Note: the PDK is modified. The flow below ran on IHP SG13G2 with a modified .lib file, in which the cells' delays, pin capacitances and power were randomly rescaled. The results are therefore not those of the original IHP SG13G2. The other PDK files (.lef, .gds, wire RC) are unchanged.

===== src/rtl/id_lexer_pkg.sv =====
// Shared types and ASCII bounds for the identifier lexer.
// Holds the lexer state enum, character class enum and class boundary constants.
package id_lexer_pkg;

  typedef enum logic [1:0] {
    IDLE     = 2'd0,
    ID_ALPHA = 2'd1,
    ID_DIGIT = 2'd2,
    NUMBER   = 2'd3
  } lex_state_t;

  typedef enum logic [1:0] {
    CLS_DELIM = 2'd0,
    CLS_ALPHA = 2'd1,
    CLS_DIGIT = 2'd2
  } char_cls_t;

  localparam logic [7:0] ASCII_UPPER_LO = 8'd65;
  localparam logic [7:0] ASCII_UPPER_HI = 8'd90;
  localparam logic [7:0] ASCII_LOWER_LO = 8'd97;
  localparam logic [7:0] ASCII_LOWER_HI = 8'd122;
  localparam logic [7:0] ASCII_DIGIT_LO = 8'd48;
  localparam logic [7:0] ASCII_DIGIT_HI = 8'd57;
  localparam logic [7:0] ASCII_USCORE   = 8'd95;

endpackage


===== src/rtl/id_char_class.sv =====
// Combinational ASCII classifier: letter, digit or delimiter; zero latency, no flow control.
// ID_LEXER_UNDERSCORE_EN makes '_' a letter so it can start and continue identifiers.
module id_char_class
  import id_lexer_pkg::*;
(
  input  logic [7:0] char,
  output char_cls_t  cls
);

  logic is_alpha;
  logic is_digit;
  logic is_uscore;

`ifdef ID_LEXER_UNDERSCORE_EN
  assign is_uscore = (char == ASCII_USCORE);
`else
  assign is_uscore = 1'b0;
`endif

  assign is_alpha = ((char >= ASCII_UPPER_LO) && (char <= ASCII_UPPER_HI)) ||
                    ((char >= ASCII_LOWER_LO) && (char <= ASCII_LOWER_HI)) ||
                    is_uscore;
  assign is_digit = (char >= ASCII_DIGIT_LO) && (char <= ASCII_DIGIT_HI);

  always_comb begin
    cls = CLS_DELIM;
    if (is_alpha)      cls = CLS_ALPHA;
    else if (is_digit) cls = CLS_DIGIT;
  end

endmodule


===== src/rtl/id_lexer.sv =====
// Identifier lexer over a qualified char stream; all outputs registered, 1-cycle latency.
// in_valid=0 holds all state (id_done low); no backpressure. Underscore rule: ID_LEXER_UNDERSCORE_EN.
module id_lexer
  import id_lexer_pkg::*;
#(
  parameter int MAX_LEN = 15,
  parameter int LEN_W   = 4,
  parameter int CNT_W   = 8
) (
  input  logic             clk,
  input  logic             rst_n,
  input  logic             in_valid,
  input  logic [7:0]       char,
  output logic             out,
  output logic             id_done,
  output logic [LEN_W-1:0] id_len,
  output logic             id_trunc,
  output logic [CNT_W-1:0] id_count
);

  // Run length is one bit wider so it can park at MAX_LEN+1 and flag truncation.
  localparam logic [LEN_W:0]   RUN_SAT = (LEN_W+1)'(MAX_LEN + 1);
  localparam logic [LEN_W:0]   RUN_MAX = (LEN_W+1)'(MAX_LEN);
  localparam logic [LEN_W-1:0] LEN_MAX = LEN_W'(MAX_LEN);

  lex_state_t     state;
  logic [LEN_W:0] run_len;
  logic [LEN_W:0] run_inc;
  char_cls_t      cls;

  id_char_class u_class (
    .char (char),
    .cls  (cls)
  );

  assign run_inc = (run_len == RUN_SAT) ? run_len : run_len + 1'b1;

  always_ff @(posedge clk or negedge rst_n) begin
    if (!rst_n) begin
      state    <= IDLE;
      run_len  <= '0;
      out      <= 1'b0;
      id_done  <= 1'b0;
      id_len   <= '0;
      id_trunc <= 1'b0;
      id_count <= '0;
    end else begin
      id_done <= 1'b0;
      if (in_valid) begin
        out <= 1'b0;
        unique case (state)
          IDLE: begin
            if (cls == CLS_ALPHA) begin
              state   <= ID_ALPHA;
              run_len <= (LEN_W+1)'(1);
            end else if (cls == CLS_DIGIT) begin
              state <= NUMBER;
            end
          end
          ID_ALPHA, ID_DIGIT: begin
            case (cls)
              CLS_ALPHA: begin
                state   <= ID_ALPHA;
                run_len <= run_inc;
              end
              CLS_DIGIT: begin
                state   <= ID_DIGIT;
                run_len <= run_inc;
                out     <= 1'b1;
              end
              default: begin
                state    <= IDLE;
                run_len  <= '0;
                id_done  <= 1'b1;
                id_len   <= (run_len > RUN_MAX) ? LEN_MAX : run_len[LEN_W-1:0];
                id_trunc <= (run_len > RUN_MAX);
                id_count <= id_count + 1'b1;
              end
            endcase
          end
          NUMBER: begin
            // Digit-led runs are literals, never identifiers.
            if (cls == CLS_DELIM) state <= IDLE;
          end
        endcase
      end
    end
  end

endmodule


===== config.mk =====
export PLATFORM = ihp-sg13g2
export DESIGN_NAME = id_lexer
export DESIGN_NICKNAME = d
export VERILOG_FILES = /design/src/rtl/id_lexer_pkg.sv /design/src/rtl/id_char_class.sv /design/src/rtl/id_lexer.sv
export SDC_FILE = /design/constraint.sdc
export NUM_CORES = 1
export LEC_CHECK = 0
export BUFFER_PORTS_ARGS = -buffer_cell sg13g2_buf_2
export CAP_MARGIN = 20
export CORE_AREA = 22 22 104 107
export DETAILED_ROUTE_END_ITERATION = 6
export DIE_AREA = 0 0 126 129
export GPL_TIMING_DRIVEN = 0
export LIB_FILES = /design/modified/sg13g2_stdcell_typ_1p20V_25C.lib
export PLACE_DENSITY = 0.51
export SLEW_MARGIN = 15
export SYNTH_ARGS = -nofsm -noshare
export SYNTH_HDL_FRONTEND = slang
export SYNTH_SLANG_ARGS = --single-unit
export TNS_END_PERCENT = 5

===== constraint.sdc =====
create_clock -name clk -period 1.6 [get_ports clk]
set_input_delay 0 -clock clk [delete_from_list [all_inputs] [get_ports clk]]
set_output_delay 0 -clock clk [all_outputs]
set_load 0.005 [all_outputs]

===== ihp-sg13g2_excerpts/config.mk =====
# From ihp-sg13g2/config.mk (excerpt)
# A value set with ?= is a default, which the design's own settings replace.
export DONT_USE_CELLS += \
sg13g2_lgcp_1 \
sg13g2_sighold \
sg13g2_slgcp_1 \
sg13g2_dfrbp_2
export IO_PLACER_V ?= Metal2
export IO_PLACER_H ?= Metal3
export MIN_ROUTING_LAYER    ?= Metal2
export MAX_ROUTING_LAYER    ?= Metal5

===== ihp-sg13g2_excerpts/tech.lef =====
# From ihp-sg13g2/lef/sg13g2_tech.lef (excerpt)
LAYER Metal2
  TYPE ROUTING ;
  DIRECTION VERTICAL ;
  PITCH 0.48 ;
  WIDTH 0.20 ;
END Metal2
LAYER Metal3
  TYPE ROUTING ;
  DIRECTION HORIZONTAL ;
  PITCH 0.42 ;
  WIDTH 0.20 ;
END Metal3
LAYER Metal4
  TYPE ROUTING ;
  DIRECTION VERTICAL ;
  PITCH 0.48 ;
  WIDTH 0.20 ;
END Metal4
LAYER Metal5
  TYPE ROUTING ;
  DIRECTION HORIZONTAL ;
  PITCH 0.42 ;
  WIDTH 0.20 ;
END Metal5
# From ihp-sg13g2/lef/sg13g2_stdcell.lef (excerpt)
SITE CoreSite
  CLASS CORE ;
  SIZE 0.48 BY 3.78 ;
END CoreSite

===== ihp-sg13g2_excerpts/setRC.tcl =====
# From ihp-sg13g2/setRC.tcl (excerpt)
# Resistance in kohm and capacitance in pF, per um of wire. Final timing uses extracted values instead.
set_layer_rc -layer Metal2 -resistance 2.53519E-03 -capacitance 1.69121E-04
set_layer_rc -layer Metal3 -resistance 1.54329E-03 -capacitance 1.82832E-04
set_layer_rc -layer Metal4 -resistance 6.31424E-04 -capacitance 1.66454E-04
set_layer_rc -layer Metal5 -resistance 6.84051E-04 -capacitance 8.57431E-05
set_wire_rc -signal -resistance 2.07259E-03 -capacitance 1.73072E-04
set_wire_rc -clock -resistance 2.48603E-03 -capacitance 1.44812E-04

===== ihp-sg13g2_excerpts/modified/cells.lib =====
/* modified .lib (not the original values) */
/* An excerpt, not the whole library; the values are the modified ones that the flow read. It holds,
   for a selection of cell families, the type with the most instances after synthesis of run 1. Some
   cells of the worst setup path after synthesis of run 1 are included. Some of that path's arcs
   have their delay table, with only the index points near the path's slews and loads. Where several
   tables fit an arc's edges, the slowest sets its delay; tables that set no delay on this path are
   left out. The other tables are samples, cut to their first index points. Everything else is left
   out. */
/* /design/modified/sg13g2_stdcell_typ_1p20V_25C.lib (modified) */
library (sg13g2_stdcell_typ_1p20V_25C) {
  delay_model : table_lookup;
  capacitive_load_unit (1,pf);
  leakage_power_unit : "1pW";
  time_unit : "1ns";
  voltage_unit : "1V";
  nom_voltage : 1.2;
  power_lut_template (POWER_7x7ds1) {
    variable_1 : input_transition_time;
    variable_2 : total_output_net_capacitance;
  }
  lu_table_template (TIMING_DELAY_7x7ds1) {
    variable_1 : input_net_transition;
    variable_2 : total_output_net_capacitance;
  }
  power_lut_template (passive_POWER_7x1ds1) {
    variable_1 : input_transition_time;
  }
  cell (sg13g2_a21o_1) {
    area : 12.7008;
    cell_leakage_power : 167.794;
    pin (X) {
      direction : "output";
      function : "((A1*A2)+B1)";
      max_capacitance : 0.3;
      timing () {
        related_pin : "A1";
        timing_sense : positive_unate;
        timing_type : combinational;
        cell_rise (TIMING_DELAY_7x7ds1) {
          index_1 ("0.0186, 0.0966, 0.174");
          index_2 ("0.001, 0.0234, 0.039");
          values ( \
            "0.0985378, 0.184781, 0.238477", \
            "0.142304, 0.2287, 0.28237", \
            "0.173322, 0.261087, 0.314799" \
          );
        }
      }
      internal_power () {
        related_pin : "B1";
        rise_power (POWER_7x7ds1) {
          index_1 ("0.0186, 0.0966, 0.174");
          index_2 ("0.001, 0.0234, 0.039");
          values ( \
            "0.00601838, 0.0064191, 0.00642048", \
            "0.00567553, 0.00601562, 0.00614475", \
            "0.00568235, 0.00590884, 0.00592379" \
          );
        }
      }
    }
    pin (A1) {
      direction : "input";
      capacitance : 0.00391332;
    }
    pin (A2) {
      direction : "input";
      capacitance : 0.00404257;
    }
    pin (B1) {
      direction : "input";
      capacitance : 0.00378955;
    }
  }
  cell (sg13g2_and2_1) {
    area : 9.072;
    cell_leakage_power : 235.313;
    pin (X) {
      direction : "output";
      function : "(A*B)";
      max_capacitance : 0.3;
      timing () {
        related_pin : "A";
        timing_sense : positive_unate;
        timing_type : combinational;
        cell_rise (TIMING_DELAY_7x7ds1) {
          index_1 ("0.0186, 0.0966");
          index_2 ("0.001, 0.0234");
          values ( \
            "0.078231, 0.159397", \
            "0.116215, 0.198529" \
          );
        }
      }
    }
    pin (A) {
      direction : "input";
      capacitance : 0.00249171;
    }
    pin (B) {
      direction : "input";
      capacitance : 0.0024854;
    }
  }
  cell (sg13g2_buf_4) {
    area : 14.5152;
    cell_leakage_power : 492.537;
    pin (X) {
      direction : "output";
      function : "A";
      max_capacitance : 1.2;
      timing () {
        related_pin : "A";
        timing_sense : positive_unate;
        timing_type : combinational;
        cell_rise (TIMING_DELAY_7x7ds1) {
          index_1 ("0.0186, 0.0966, 0.174");
          index_2 ("0.001, 0.0936, 0.156");
          values ( \
            "0.0921215, 0.190414, 0.247642", \
            "0.146331, 0.24616, 0.303091", \
            "0.18469, 0.287734, 0.344445" \
          );
        }
      }
    }
    pin (A) {
      direction : "input";
      capacitance : 0.00388726;
    }
  }
  cell (sg13g2_dfrbpq_1) {
    area : 48.9888;
    cell_leakage_power : 607.514;
    pin (Q) {
      direction : "output";
      function : "IQ";
      max_capacitance : 0.3;
      timing () {
        related_pin : "CLK";
        timing_sense : non_unate;
        timing_type : rising_edge;
        cell_rise (TIMING_DELAY_7x7ds1) {
          index_1 ("0.0186, 0.0966");
          index_2 ("0.0234, 0.039, 0.0648");
          values ( \
            "0.217125, 0.259575, 0.330007", \
            "0.254508, 0.297071, 0.367153" \
          );
        }
      }
    }
    pin (CLK) {
      direction : "input";
      capacitance : 0.00371137;
      internal_power () {
        rise_power (passive_POWER_7x1ds1) {
          index_1 ("0.0186, 0.0966, 0.174");
          values ( \
            "0.00872697, 0.0084218, 0.00844265" \
          );
        }
      }
    }
    pin (D) {
      direction : "input";
      capacitance : 0.00190229;
    }
    pin (RESET_B) {
      direction : "input";
      capacitance : 0.00681612;
    }
    ff (IQ,IQN) {
      clear : "RESET_B'";
      clocked_on : "CLK";
      next_state : "D";
    }
  }
  cell (sg13g2_inv_1) {
    area : 5.4432;
    cell_leakage_power : 106.475;
    pin (Y) {
      direction : "output";
      function : "!(A)";
      max_capacitance : 0.3;
      timing () {
        related_pin : "A";
        timing_sense : negative_unate;
        timing_type : combinational;
        cell_rise (TIMING_DELAY_7x7ds1) {
          index_1 ("0.0186, 0.0966, 0.174");
          index_2 ("0.001, 0.0234");
          values ( \
            "0.0207703, 0.0857459", \
            "0.0402317, 0.128653", \
            "0.0499539, 0.16264" \
          );
        }
      }
    }
    pin (A) {
      direction : "input";
      capacitance : 0.0028101;
    }
  }
  cell (sg13g2_mux2_1) {
    area : 18.144;
    cell_leakage_power : 396.606;
    pin (X) {
      direction : "output";
      function : "(!S*A0)+(S*A1)";
      max_capacitance : 0.3;
      timing () {
        related_pin : "A0";
        timing_sense : positive_unate;
        timing_type : combinational;
        cell_rise (TIMING_DELAY_7x7ds1) {
          index_1 ("0.0186, 0.0966, 0.174");
          index_2 ("0.001, 0.0234");
          values ( \
            "0.0964255, 0.182619", \
            "0.13977, 0.226369", \
            "0.169266, 0.256955" \
          );
        }
      }
    }
    pin (A0) {
      direction : "input";
      capacitance : 0.00316983;
    }
    pin (A1) {
      direction : "input";
      capacitance : 0.00328846;
    }
    pin (S) {
      direction : "input";
      capacitance : 0.00575735;
    }
  }
  cell (sg13g2_nand2_1) {
    area : 7.2576;
    cell_leakage_power : 160.866;
    pin (Y) {
      direction : "output";
      function : "!(A*B)";
      max_capacitance : 0.3;
    }
    pin (A) {
      direction : "input";
      capacitance : 0.00294365;
    }
    pin (B) {
      direction : "input";
      capacitance : 0.00303768;
    }
  }
  cell (sg13g2_nand4_1) {
    area : 10.8864;
    pin (Y) {
      direction : "output";
      function : "!(A*B*C*D)";
      max_capacitance : 0.3;
      timing () {
        related_pin : "C";
        timing_sense : negative_unate;
        timing_type : combinational;
        cell_fall (TIMING_DELAY_7x7ds1) {
          index_1 ("0.174, 0.3294, 0.6408, 1.263");
          index_2 ("0.001, 0.0234");
          values ( \
            "0.130129, 0.33196", \
            "0.158191, 0.38159", \
            "0.195935, 0.466199", \
            "0.245238, 0.598624" \
          );
        }
      }
    }
    pin (A) {
      direction : "input";
      capacitance : 0.00292845;
    }
    pin (B) {
      direction : "input";
      capacitance : 0.00307055;
    }
    pin (C) {
      direction : "input";
      capacitance : 0.00308965;
    }
    pin (D) {
      direction : "input";
      capacitance : 0.00305933;
    }
  }
  cell (sg13g2_nor2_1) {
    area : 7.2576;
    cell_leakage_power : 114.434;
    pin (Y) {
      direction : "output";
      function : "!(A+B)";
      max_capacitance : 0.3;
    }
    pin (A) {
      direction : "input";
      capacitance : 0.00389207;
    }
    pin (B) {
      direction : "input";
      capacitance : 0.0037364;
    }
  }
  cell (sg13g2_nor4_1) {
    area : 10.8864;
    pin (Y) {
      direction : "output";
      function : "!(A+B+C+D)";
      max_capacitance : 0.3;
      timing () {
        related_pin : "A";
        timing_sense : negative_unate;
        timing_type : combinational;
        cell_rise (TIMING_DELAY_7x7ds1) {
          index_1 ("0.0186, 0.0966, 0.174");
          index_2 ("0.001, 0.0234, 0.039");
          values ( \
            "0.0984895, 0.325212, 0.481074", \
            "0.119987, 0.347372, 0.503629", \
            "0.13431, 0.363785, 0.520351" \
          );
        }
      }
    }
    pin (A) {
      direction : "input";
      capacitance : 0.00382304;
    }
    pin (B) {
      direction : "input";
      capacitance : 0.00384384;
    }
    pin (C) {
      direction : "input";
      capacitance : 0.00380458;
    }
    pin (D) {
      direction : "input";
      capacitance : 0.00362572;
    }
  }
  cell (sg13g2_o21ai_1) {
    area : 9.072;
    cell_leakage_power : 192.493;
    pin (Y) {
      direction : "output";
      function : "!((A1+A2)*B1)";
      max_capacitance : 0.3;
      timing () {
        related_pin : "A1";
        timing_sense : negative_unate;
        timing_type : combinational;
        cell_rise (TIMING_DELAY_7x7ds1) {
          index_1 ("0.0186, 0.0966, 0.174");
          index_2 ("0.001, 0.0234");
          values ( \
            "0.0681783, 0.2281", \
            "0.0972553, 0.261153", \
            "0.116162, 0.28944" \
          );
        }
      }
      internal_power () {
        related_pin : "B1";
        rise_power (POWER_7x7ds1) {
          index_1 ("0.0186, 0.0966, 0.174");
          index_2 ("0.001, 0.0234");
          values ( \
            "0.00107021, 0.00139475", \
            "0.000973288, 0.00124559", \
            "0.00106699, 0.00115418" \
          );
        }
      }
    }
    pin (A1) {
      direction : "input";
      capacitance : 0.00418072;
    }
    pin (A2) {
      direction : "input";
      capacitance : 0.00414234;
    }
    pin (B1) {
      direction : "input";
      capacitance : 0.00397994;
    }
  }
  cell (sg13g2_or3_1) {
    area : 12.7008;
    cell_leakage_power : 265.792;
    pin (X) {
      direction : "output";
      function : "(A+B+C)";
      max_capacitance : 0.3;
      timing () {
        related_pin : "A";
        timing_sense : positive_unate;
        timing_type : combinational;
        cell_rise (TIMING_DELAY_7x7ds1) {
          index_1 ("0.0186, 0.0966, 0.174");
          index_2 ("0.001, 0.0234, 0.039");
          values ( \
            "0.0748854, 0.153349, 0.204052", \
            "0.122313, 0.201233, 0.251891", \
            "0.154557, 0.234745, 0.285358" \
          );
        }
      }
    }
    pin (A) {
      direction : "input";
      capacitance : 0.00293148;
    }
    pin (B) {
      direction : "input";
      capacitance : 0.00285622;
    }
    pin (C) {
      direction : "input";
      capacitance : 0.00271548;
    }
  }
  cell (sg13g2_xnor2_1) {
    area : 14.5152;
    cell_leakage_power : 286.307;
    pin (Y) {
      direction : "output";
      function : "!(A^B)";
      max_capacitance : 0.3;
    }
    pin (A) {
      direction : "input";
      capacitance : 0.00685858;
    }
    pin (B) {
      direction : "input";
      capacitance : 0.00620774;
    }
  }
  cell (sg13g2_xor2_1) {
    area : 14.5152;
    pin (X) {
      direction : "output";
      function : "(A^B)";
      max_capacitance : 0.3;
      timing () {
        related_pin : "A";
        timing_sense : positive_unate;
        timing_type : combinational;
        when : "!B";
        cell_rise (TIMING_DELAY_7x7ds1) {
          index_1 ("0.0186, 0.0966, 0.174");
          index_2 ("0.001, 0.0234");
          values ( \
            "0.0596234, 0.170681", \
            "0.0902227, 0.200718", \
            "0.110898, 0.220869" \
          );
        }
      }
    }
    pin (A) {
      direction : "input";
      capacitance : 0.00700923;
    }
    pin (B) {
      direction : "input";
      capacitance : 0.00626544;
    }
  }
}

(results with the modified .lib)
* Yosys cells after proc, flatten, opt, wreduce, memory -nomap -nowiden
Index checks and enable logic that the tools add are counted.
Word-level totals: input port bits 11, word-level logic and storage cells 56, output and inout bits 15, flip-flop bits (word level) 22
Operators by class: reductions and logical operators 12, multiplexer cells 17, bitwise operators 1, add/sub/neg operators 2, $lt $le $gt $ge 7, equality and inequality tests 10
Operator list (count):
- >= comparator 8 x 7 -> 1 bit, second input constant | 2
- less-or-equal comparator 8 x 7 -> 1 bit, second input constant | 2
- two-way mux 5 bit | 3
- two-way mux 2 bit | 5
- case mux 5 bit (2 select lines) | 1
- adder 8 x 1 -> 8 bit, second input constant | 1
- >= comparator 8 x 6 -> 1 bit, second input constant | 1
- less-or-equal comparator 8 x 6 -> 1 bit, second input constant | 1
- equality test 2 bit, second input constant | 3
- inequality test 3 bit, second input constant | 2
- case mux 2 bit (3 select lines) | 1
- AND reduction 3 bit | 2
- adder 5 x 1 -> 5 bit, second input constant | 1
- equality test 5 bit, second input constant | 1
- > comparator 5 x 4 -> 1 bit, second input constant | 1
- two-way mux 1 bit | 5
- equality test 2 x 1 -> 1 bit, second input constant | 2
- logical NOT 2 bit | 2
- two-way mux 4 bit | 1
- inequality test 2 bit, second input constant | 2
- case mux 2 bit (2 select lines) | 1
- AND reduction 4 bit | 1
- OR reduction 2 bit | 2
- logical AND 1 bit | 3
- other kinds (3) | 3

* Depth between registers and ports, before layout
Gate-level depths: netlist of run 1.
depth in word-level cells 9, depth in mapped cells 7, gate-level depth less buffers 5

* By module
From an unflattened synthesis of run 1, not the netlist that was laid out.
Second synthesis, totals: cell total of the unflattened synthesis 114, area total of the unflattened synthesis 1981.3 µm²
By module, submodules not included:
- id_lexer | cells each 104, area each 1881.5 µm², sequential area each 1077.8 µm², times used 1
- id_char_class | cells each 10, area each 99.8 µm², sequential area each 0.0 µm², times used 1

* Worst setup path after synthesis of run 1
OpenSTA, ideal clock, no wires.
path kind register to register, start register state[1], end register id_count[7], setup time 119 ps, setup slack 391 ps, buffers on the path 0, required time 1481 ps, arrival time 1090 ps, clock period less this slack 1209 ps, cell stages (with the launch flop) 6, cell sequence dfrbpq_1 -> xor2_1 -> nand2_1 -> nor4_1 -> nand4_1 -> xnor2_1
Between the ends: word-level cells in the longest chain between the ends 3, elaborated cells on any way between the ends 4, those cells by class eq/ne: 2; reduce/logical: 2
RTL lines:
- start: declaration | RTL line id_lexer.sv:26 | lex_state_t state;
- start signal: assignment | RTL line id_lexer.sv:40 | state <= IDLE;
- start signal: assignment | RTL line id_lexer.sv:54 | state <= ID_ALPHA;
- start signal: assignment | RTL line id_lexer.sv:57 | state <= NUMBER;
- equality test 2 x 1 -> 1 bit / equality test 2 bit (equally long branches) | RTL line id_lexer.sv:51 | unique case (state)
- OR reduction 2 bit * | RTL line id_lexer.sv:51
- AND reduction 3 bit (no line) *
- end signal: assignment | RTL line id_lexer.sv:77 | id_count <= id_count + 1'b1;
- end: declaration | RTL line id_lexer.sv:18 | output logic [CNT_W-1:0] id_count
Mark *: on every way between the ends. The rest lies on a longest branch, timed or not. A chain may end at the register's enable or synchronous reset.

* Final worst setup path of run 1
start register state[1], end register id_len[3]
Between the ends: word-level cells in the longest chain between the ends 3, elaborated cells on any way between the ends 4, those cells by class eq/ne: 2; reduce/logical: 2
RTL lines:
- equality test 2 x 1 -> 1 bit / equality test 2 bit (equally long branches) | RTL line id_lexer.sv:51
- OR reduction 2 bit * | RTL line id_lexer.sv:51
- AND reduction 3 bit (no line) *
- end signal: assignment | RTL line id_lexer.sv:75 | id_len <= (run_len > RUN_MAX) ? LEN_MAX : run_len[LEN_W-1:0];
- end: declaration | RTL line id_lexer.sv:16 | output logic [LEN_W-1:0] id_len,
Marks and branches as above.

* Use of the excerpt's cells after synthesis of run 1
Cells by type:
- dfrbpq_1 | count 22, area of all instances 1077.8 µm²
- o21ai_1 | count 15, area of all instances 136.1 µm²
- nand2_1 | count 8, area of all instances 58.1 µm²
- a21o_1 | count 7, area of all instances 88.9 µm²
- inv_1 | count 7, area of all instances 38.1 µm²
- and2_1 | count 6, area of all instances 54.4 µm²
- xnor2_1 | count 5, area of all instances 72.6 µm²
- nor2_1 | count 5, area of all instances 36.3 µm²
- xor2_1 | count 4, area of all instances 58.1 µm²
- nor4_1 | count 4, area of all instances 43.5 µm²
- mux2_1 | count 1, area of all instances 18.1 µm²
- buf_4 | count 1, area of all instances 14.5 µm²
- or3_1 | count 1, area of all instances 12.7 µm²
- nand4_1 | count 1, area of all instances 10.9 µm²
- types not in the excerpt (10) | count 23, area of all instances 239.5 µm²
- total | count 110, area of all instances 1959.6 µm²

* Worst setup path after synthesis of run 1, arc by arc
OpenSTA, ideal clock, no wires.
Launch: path kind register to register, launch clock arrival 0.0000 ns
Arcs:
- dfrbpq_1 | pins CLK to Q, transitions rise to rise, input transition 0.0000 ns, fanout 6, output load 0.0262 pF, cell delay 0.2159 ns
- xor2_1 | pins A to X, transitions rise to rise, input transition 0.1121 ns, fanout 3, output load 0.0098 pF, cell delay 0.1377 ns
- nand2_1 | pins B to Y, transitions rise to fall, input transition 0.0941 ns, fanout 2, output load 0.0078 pF, cell delay 0.0961 ns
- nor4_1 | pins A to Y, transitions fall to rise, input transition 0.0666 ns, fanout 6, output load 0.0220 pF, cell delay 0.3251 ns
- nand4_1 | pins C to Y, transitions rise to fall, input transition 0.3603 ns, fanout 1, output load 0.0062 pF, cell delay 0.2147 ns
- xnor2_1 | pins B to Y, transitions fall to fall, input transition 0.1444 ns, fanout 1, output load 0.0019 pF, cell delay 0.1002 ns
At the end point: arrival time 1.0896 ns, required time 1.4806 ns, setup slack 0.3910 ns

(results with the modified .lib)
==> results.md, run 1 <==
- Status: finished, final reports clean
- Die area: 16,250 µm²
- Leading cell types in the layout, fill and taps excluded: buf_2 (26), dfrbpq_1 (22), o21ai_1 (15)
- Seq/Total Area, Yosys: 55.00%
- Area growth syn-to-layout: 18.61%
- Synthesized area: 1960 µm²
- DRT Pass-1 Iters: 4
- Number of cell rows: 22
- Post-CTS Setup Bufs: 0
- Metal3 Wirelength: 1716 µm
- Metal2 WL: 1918 µm
- Nets: 158
- Worst flop-to-flop path startpoint: state[1]$_DFFE_PN0P_
- # diodes: 0
- Yosys cell types: 24
- Hold Path Class: in -> reg
- GRT Total Usage: 3.243%
- GP Congestion: 0.5208
- Commonest non-fill, non-tap cell in the layout: buf_2
- Post-synthesis compound-gate area fraction: around 16%
- TritonCTS clock tree: done
- Clk_skew: 4.502 ps
- Critical Path Start Type: flip-flop
- Critical Path AT: 1550 ps
- Setup ws final: 188.2 ps
- Cts bufs inserted: 5
- Unrepaired setup endpoints after global routing: no
- Simple-Gate Fraction of Synth Area: 18.33%
- Clk slew on worst S/H paths: 70 ps
- Worst reg2reg path depth: 7
- WL per Instance: 24.82 µm
- Final setup viols: 0
- Vias per std cell: 6.000
- Cell Pwr Density: about 480 nW/µm²
- Largest net degree at the start of global routing: 9
- Core area: 6786 µm²
- Mux contribution to synthesized area: 0.9259%
- WP data required: 1740 ps
- CP endpoint: id_len[3]$_DFFE_PN0P_
- Synthesized flop and latch total: 22
- Clock latency on the worst-skew pair: roughly 260 ps
- Worst slew pin tran: 538.9 ps
- Max-slew violation count: 0
- MaxCap Viol Count: 0
- Pre-CTS setup slack: ~66 ps
- Largest family of logic cells by synthesized area: simple AND/OR/NAND/NOR gates
- WL final: around 3600 µm
- XOR/XNOR share of the synthesized area: around 6.7%
- Max Freq: 708.3 MHz
- Port-buffer cells: 25
- WS Path Type: reg -> reg
- Syn Nets: 121
- Global route overflow: 0
- Resized cells post-CTS: 0
- Reg-to-Reg End: id_len[3]$_DFFE_PN0P_
- CP startpoint: state[1]$_DFFE_PN0P_
- First-pass GRT wire length: 5688 µm
- Total negative setup slack: 0 ps
- I/O pin count: 26
- Reg2reg setup slack: 190 ps
- Syn Inst Count: 110
- DR DRC count: 0
- Vias in the first global route: 916
- Max-fanout violation count: 0
- Vias: between 800 and 900
- Antenna-violating nets left: 0
- DP Wirelength: around 2800 µm
- Worst-path fanout max: 8
- Metal4 Wirelength: 14 µm
- TAP cells: 0
- Normalized max-slew margin: a little under 80%
- Final worst-path cycle share: roughly nine tenths
- Multi-input gate area: 812.9 µm²
- Height of the die: 129 µm
- TritonCTS Sinks: 22
- Die Width: 126 µm
- Synth warn: 1
- Initial core utilization: 28.88%
- VDD IR max: 5570 µV
- Initial antenna violation count: 0
- Fillers: 462
- CP Capture Type: flip-flop
- CTS Hold Bufs: 0
- Clock root buffer master: buf_4
- Register area: 1078 µm²
- Endpoints failing hold: 0
- Hold Path Depth: 3
- Pleak: between 300 and 400 nW
- Initial drt markers: 60
- Bufs on Longest Clock Path: 2
- Minimum clock period: ~1400 ps
- H-tree levels: 2
- Share of layout cells above drive strength 1: between 20% and 30%
- Mean Syn Cell Area: approximately 18 µm²
cell type report:
type | instances | share of cell area (%)
repair buffers | 30 | 11.32
clock buffers | 7 | 4.372
multi-input cells | 78 | 34.97
flip-flops and latches | 22 | 46.37
plain buffers | 3 | 1.327
inverters | 7 | 1.639
Yosys cell counts:
cell / number / share of area [%]
a221oi_1: 3 / 2.2
nand4_1: 1 / 0.56
xnor2_1: 5 / 3.7
xor2_1: 4 / 3.0
nand2b_1: 3 / 1.4
nor3_1: 4 / 1.9
mux2_1: 1 / 0.93
buf_1: 1 / 0.37
nor2_1: 5 / 1.9
and2_1: 6 / 2.8
dfrbpq_1: 22 / 55
nand2_1: 8 / 3.0
o21ai_1: 15 / 6.9
nand3_1: 2 / 0.93
or3_1: 1 / 0.65
buf_4: 1 / 0.74
nor2b_1: 1 / 0.46
a21oi_1: 4 / 1.9
and4_1: 1 / 0.74
nor4_1: 4 / 2.2
inv_1: 7 / 1.9
a21o_1: 7 / 4.5
and3_1: 3 / 1.9
buf_2: 1 / 0.46
power by group:
part / total (mW) / switching, mW / internal (mW)
Clock: 0.259 / 0.143 / 0.115
Sequential: 0.726 / 0.0559 / 0.670
Combinational: 0.138 / 0.0780 / 0.0602
routing by layer:
| metal | vias to the layer above | share of wire [%] | GRT usage (%) |
|---|---|---|---|
| Metal2 | 397 | 53 | 8.053 |
| Metal3 | 6 | 47 | 5.297 |
| Metal5 | - | 0 | 0 |
| Metal1 | 479 | - | - |
| Metal4 | 0 | 0.38 | 0 |
worst min path at each step:
stage | startpoint | slack (ps) | endpoint
global placement | id_done$_DFF_PN0_ | 240 | id_done
CTS | in_valid | 20 | out$_DFFE_PN0P_
global route | in_valid | 20 | out$_DFFE_PN0P_
finish | in_valid | 20 | out$_DFFE_PN0P_
detailed placement | id_done$_DFF_PN0_ | 240 | id_done
floorplan | rst_n | 100 | id_count[0]$_DFFE_PN0P_
stage by stage:
step           cells  cell area (µm²)  power [mW]  utilization, %  hold WS [ps]
2_1_floorplan    110             1960      0.7938               -         95.07
3_3_place_gp     135             2186      0.8757           32.22         243.1
3_5_place_dp     140             2223      0.8828           32.75         242.1
4_1_cts          147             2324       1.141           34.25         21.48
5_1_grt          147             2324       1.185           34.25         22.90
6_report         147             2324       1.123           34.25         21.42
registers in the layout, summed over array words and instances (netlist names):
name	flops
id_count	8
run_len	5
id_len	4
state	2
id_done	1
id_trunc	1
out	1
worst max-delay path: stages, from the launching register on:
cell and delay (ps):
dfrbpq_1 270, xor2_1 150, nand2_1 110, nor3_1 170
buf_2 190, buf_1 250, o21ai_1 90, o21ai_1 50
kinds of logic after synthesis:
logic type                Yosys count
AOI/OAI and AO/OA                  29
xor gates and xnor gates            9
buffers and inverters              10
DFF                                22
muxes                               1
and+or+nand+nor                    39
Note: power is estimated with default switching activity, not from simulation.
==> run 2: changes to the inputs <==
CORE_AREA = 20 20 102 105   (was 22 22 104 107)
DIE_AREA = 0 0 122 125   (was 0 0 126 129)
(results with the modified .lib)
==> run 2 against run 1 <==
Global-route usage rose by 0.19 points. Worst setup slack improved by 7.6 ps. Total power fell by 0.12%. Final cell count rose by 0.68%. Count of clock-buffer cells in the layout did not move. Utilization rose by 1.7 points. Fmax rose by 0.54%.
==> results.md, run 2 (synthesis gave the netlist of run 1 again) <==
- Leading cell types in the layout, fill and taps excluded: buf_2 (26), dfrbpq_1 (22), o21ai_1 (15)
- Hold Path Depth: 3 (unchanged)
- Initial antenna violation count: 0 (unchanged)
- Area growth syn-to-layout: 18.98%
- Antenna-violating nets left: 0 (unchanged)
- Vias per std cell: 6.054 (+0.90%)
- TritonCTS Sinks: 22 (unchanged)
- Reg2reg setup slack: 200 ps (about the same)
- Biggest register: id_count
- Endpoints failing hold: 0 (unchanged)
- I/O pin count: 26 (unchanged)
- Number of cell rows: 21 (-4.5%)
- Pre-CTS setup slack: 40.93 ps (-24.67 ps)
- Hold_sp: in_valid
- Clock root buffer master: buf_4
- Reg-to-Reg End: id_len[1]$_DFFE_PN0P_
- Regs by FF count: id_count: 8 flops, run_len: 5 flops, id_len: 4 flops
- Vias in the first global route: 951 (+3.8%)
- DRT Pass-1 Iters: 2 (-2)
- Initial drt markers: 63 (+5.0%)
- Resized cells post-CTS: 0 (unchanged)
- Share of layout cells above drive strength 1: 22.97% (-0.16 points)
- Cts bufs inserted: 5 (unchanged)
- Fillers: 427 (-7.6%)
- Worst reg2reg path depth: 7 (unchanged)
- WP data required: 1730 ps (about the same)
- Normalized max-slew margin: 77.89% (-0.61 points)
- Final setup viols: 0 (unchanged)
- Pleak: 336.8 nW (-6.0%)
- Max-fanout violation count: 0 (unchanged)
- GRT Total Usage: 3.436% (+0.19 points)
- DP Wirelength: 2804 µm (about the same)
- Max Freq: 712.1 MHz (+0.54%)
- Critical Path AT: 1530 ps (-20 ps)
- Worst-path fanout max: 8 (unchanged)
- Largest net degree at the start of global routing: 9 (unchanged)
- Total negative setup slack: 0 ps (unchanged)
- Final worst-path cycle share: 87.76% (-0.48 points)
- CP Capture Type: flip-flop
- Clk slew on worst S/H paths: 60 ps (about the same)
- Global route overflow: 0 (unchanged)
- Finished Layout Cells: 148 (+0.68%)
- Unrepaired setup endpoints after global routing: no
- Post-CTS Setup Bufs: 0 (unchanged)
- # diodes: 0 (unchanged)
- Port-buffer cells: 25 (unchanged)
- Status: finished, final reports clean
- TritonCTS clock tree: done
- Clk_skew: 4.950 ps (+0.4481 ps)
- WL per Instance: 23.81 µm (-4.1%)
- Placed Instances: 141 (+0.71%)
- GP Congestion: 0.5585 (+7.2%)
- Core area: 6477 µm² (-4.5%)
- H-tree levels: 2 (unchanged)
- Hold Path Class: in -> reg
- DR DRC count: 0 (unchanged)
- WS Path Type: reg -> reg
- CTS Hold Bufs: 0 (unchanged)
- Bufs on Longest Clock Path: 2 (unchanged)
- Cell Pwr Density: 481.2 nW/µm² (-0.43%)
- Worst flop-to-flop path startpoint: state[1]$_DFFE_PN0P_
- Max-slew violation count: 0 (unchanged)
- Hold endpoint: out$_DFFE_PN0P_
- Number of flip-flops under the largest register name: 8 (unchanged)
- Critical Path Start Type: flip-flop
- Worst slew pin tran: 554.3 ps (+15.40 ps)
- Initial core utilization: 30.25% (+1.4 points)
- MaxCap Viol Count: 0 (unchanged)
- Minimum clock period: 1404 ps (-7.623 ps)
- Final Core Density: 35.99% (+1.7 points)
- Setup ws final: 195.8 ps (+7.623 ps)
- VDD IR max: 1051 µV (-81%)
- WL final: 3524 µm (-3.4%)
- Vias: 896 (+1.6%)
- Height of the die: 125 µm (-3.1%)
- TAP cells: 0 (unchanged)
- First-pass GRT wire length: 5738 µm (+0.88%)
- Commonest non-fill, non-tap cell in the layout: buf_2
- Clock latency on the worst-skew pair: 260 ps (about the same)
- Nets: 159 (+0.63%)
- Die area: 15,250 µm² (-6.2%)
- Die Width: 122 µm (-3.2%)
-- run 2: how the worst max path moves through the flow --
stage	start	end	cells after the start
2_1_floorplan	state[1]$_DFFE_PN0P_	id_count[7]$_DFFE_PN0P_	5
3_3_place_gp	char[0]	run_len[3]$_DFFE_PN0P_	7
3_5_place_dp	char[0]	id_len[1]$_DFFE_PN0P_	8
4_1_cts	state[1]$_DFFE_PN0P_	id_count[7]$_DFFE_PN0P_	5
5_1_grt	state[1]$_DFFE_PN0P_	id_len[3]$_DFFE_PN0P_	7
6_report	state[1]$_DFFE_PN0P_	id_len[1]$_DFFE_PN0P_	7
-- run 2: worst max-delay path: stages, from the launching register on --
cell and delay (ps):
dfrbpq_1 260, xor2_1 150, nand2_1 110, nor3_1 180, buf_2 180, buf_1 230, o21ai_1 100, o21ai_1 50
-- run 2: through the flow --
step                instance area [µm²]  hold WS (ps)  total power [mW]
CTS                                2332         10.95             1.139
global placement                   2186         242.8            0.8751
detailed placement                 2230         244.4            0.8839
floorplan                          1960         95.07            0.7938
global route                       2332         3.163             1.182
finish                             2332         23.33             1.122
-- run 2: final cells by class --
type	instances	area, µm²	share of cell area [%]
Inverter	7	38.10	1.634
Timing Repair Buffer	31	270.3	11.60
Clock buffer	7	101.6	4.358
Sequential cell	22	1078	46.23
Buffer	3	30.84	1.323
Multi-Input combinational cell	78	812.9	34.86
-- run 2: power breakdown --
group,total (mW),internal (mW),switching (mW)
sequential,0.726,0.670,0.0555
combinational,0.140,0.0606,0.0794
clock,0.256,0.115,0.141
-- run 2: layer usage --
metal | track usage (%) | up-vias | wire [µm]
Metal5 | 0 | - | 0
Metal4 | 0 | 0 | 27
Metal3 | 5.908 | 5 | 1677
Metal2 | 8.022 | 409 | 1819
Metal1 | - | 482 | -
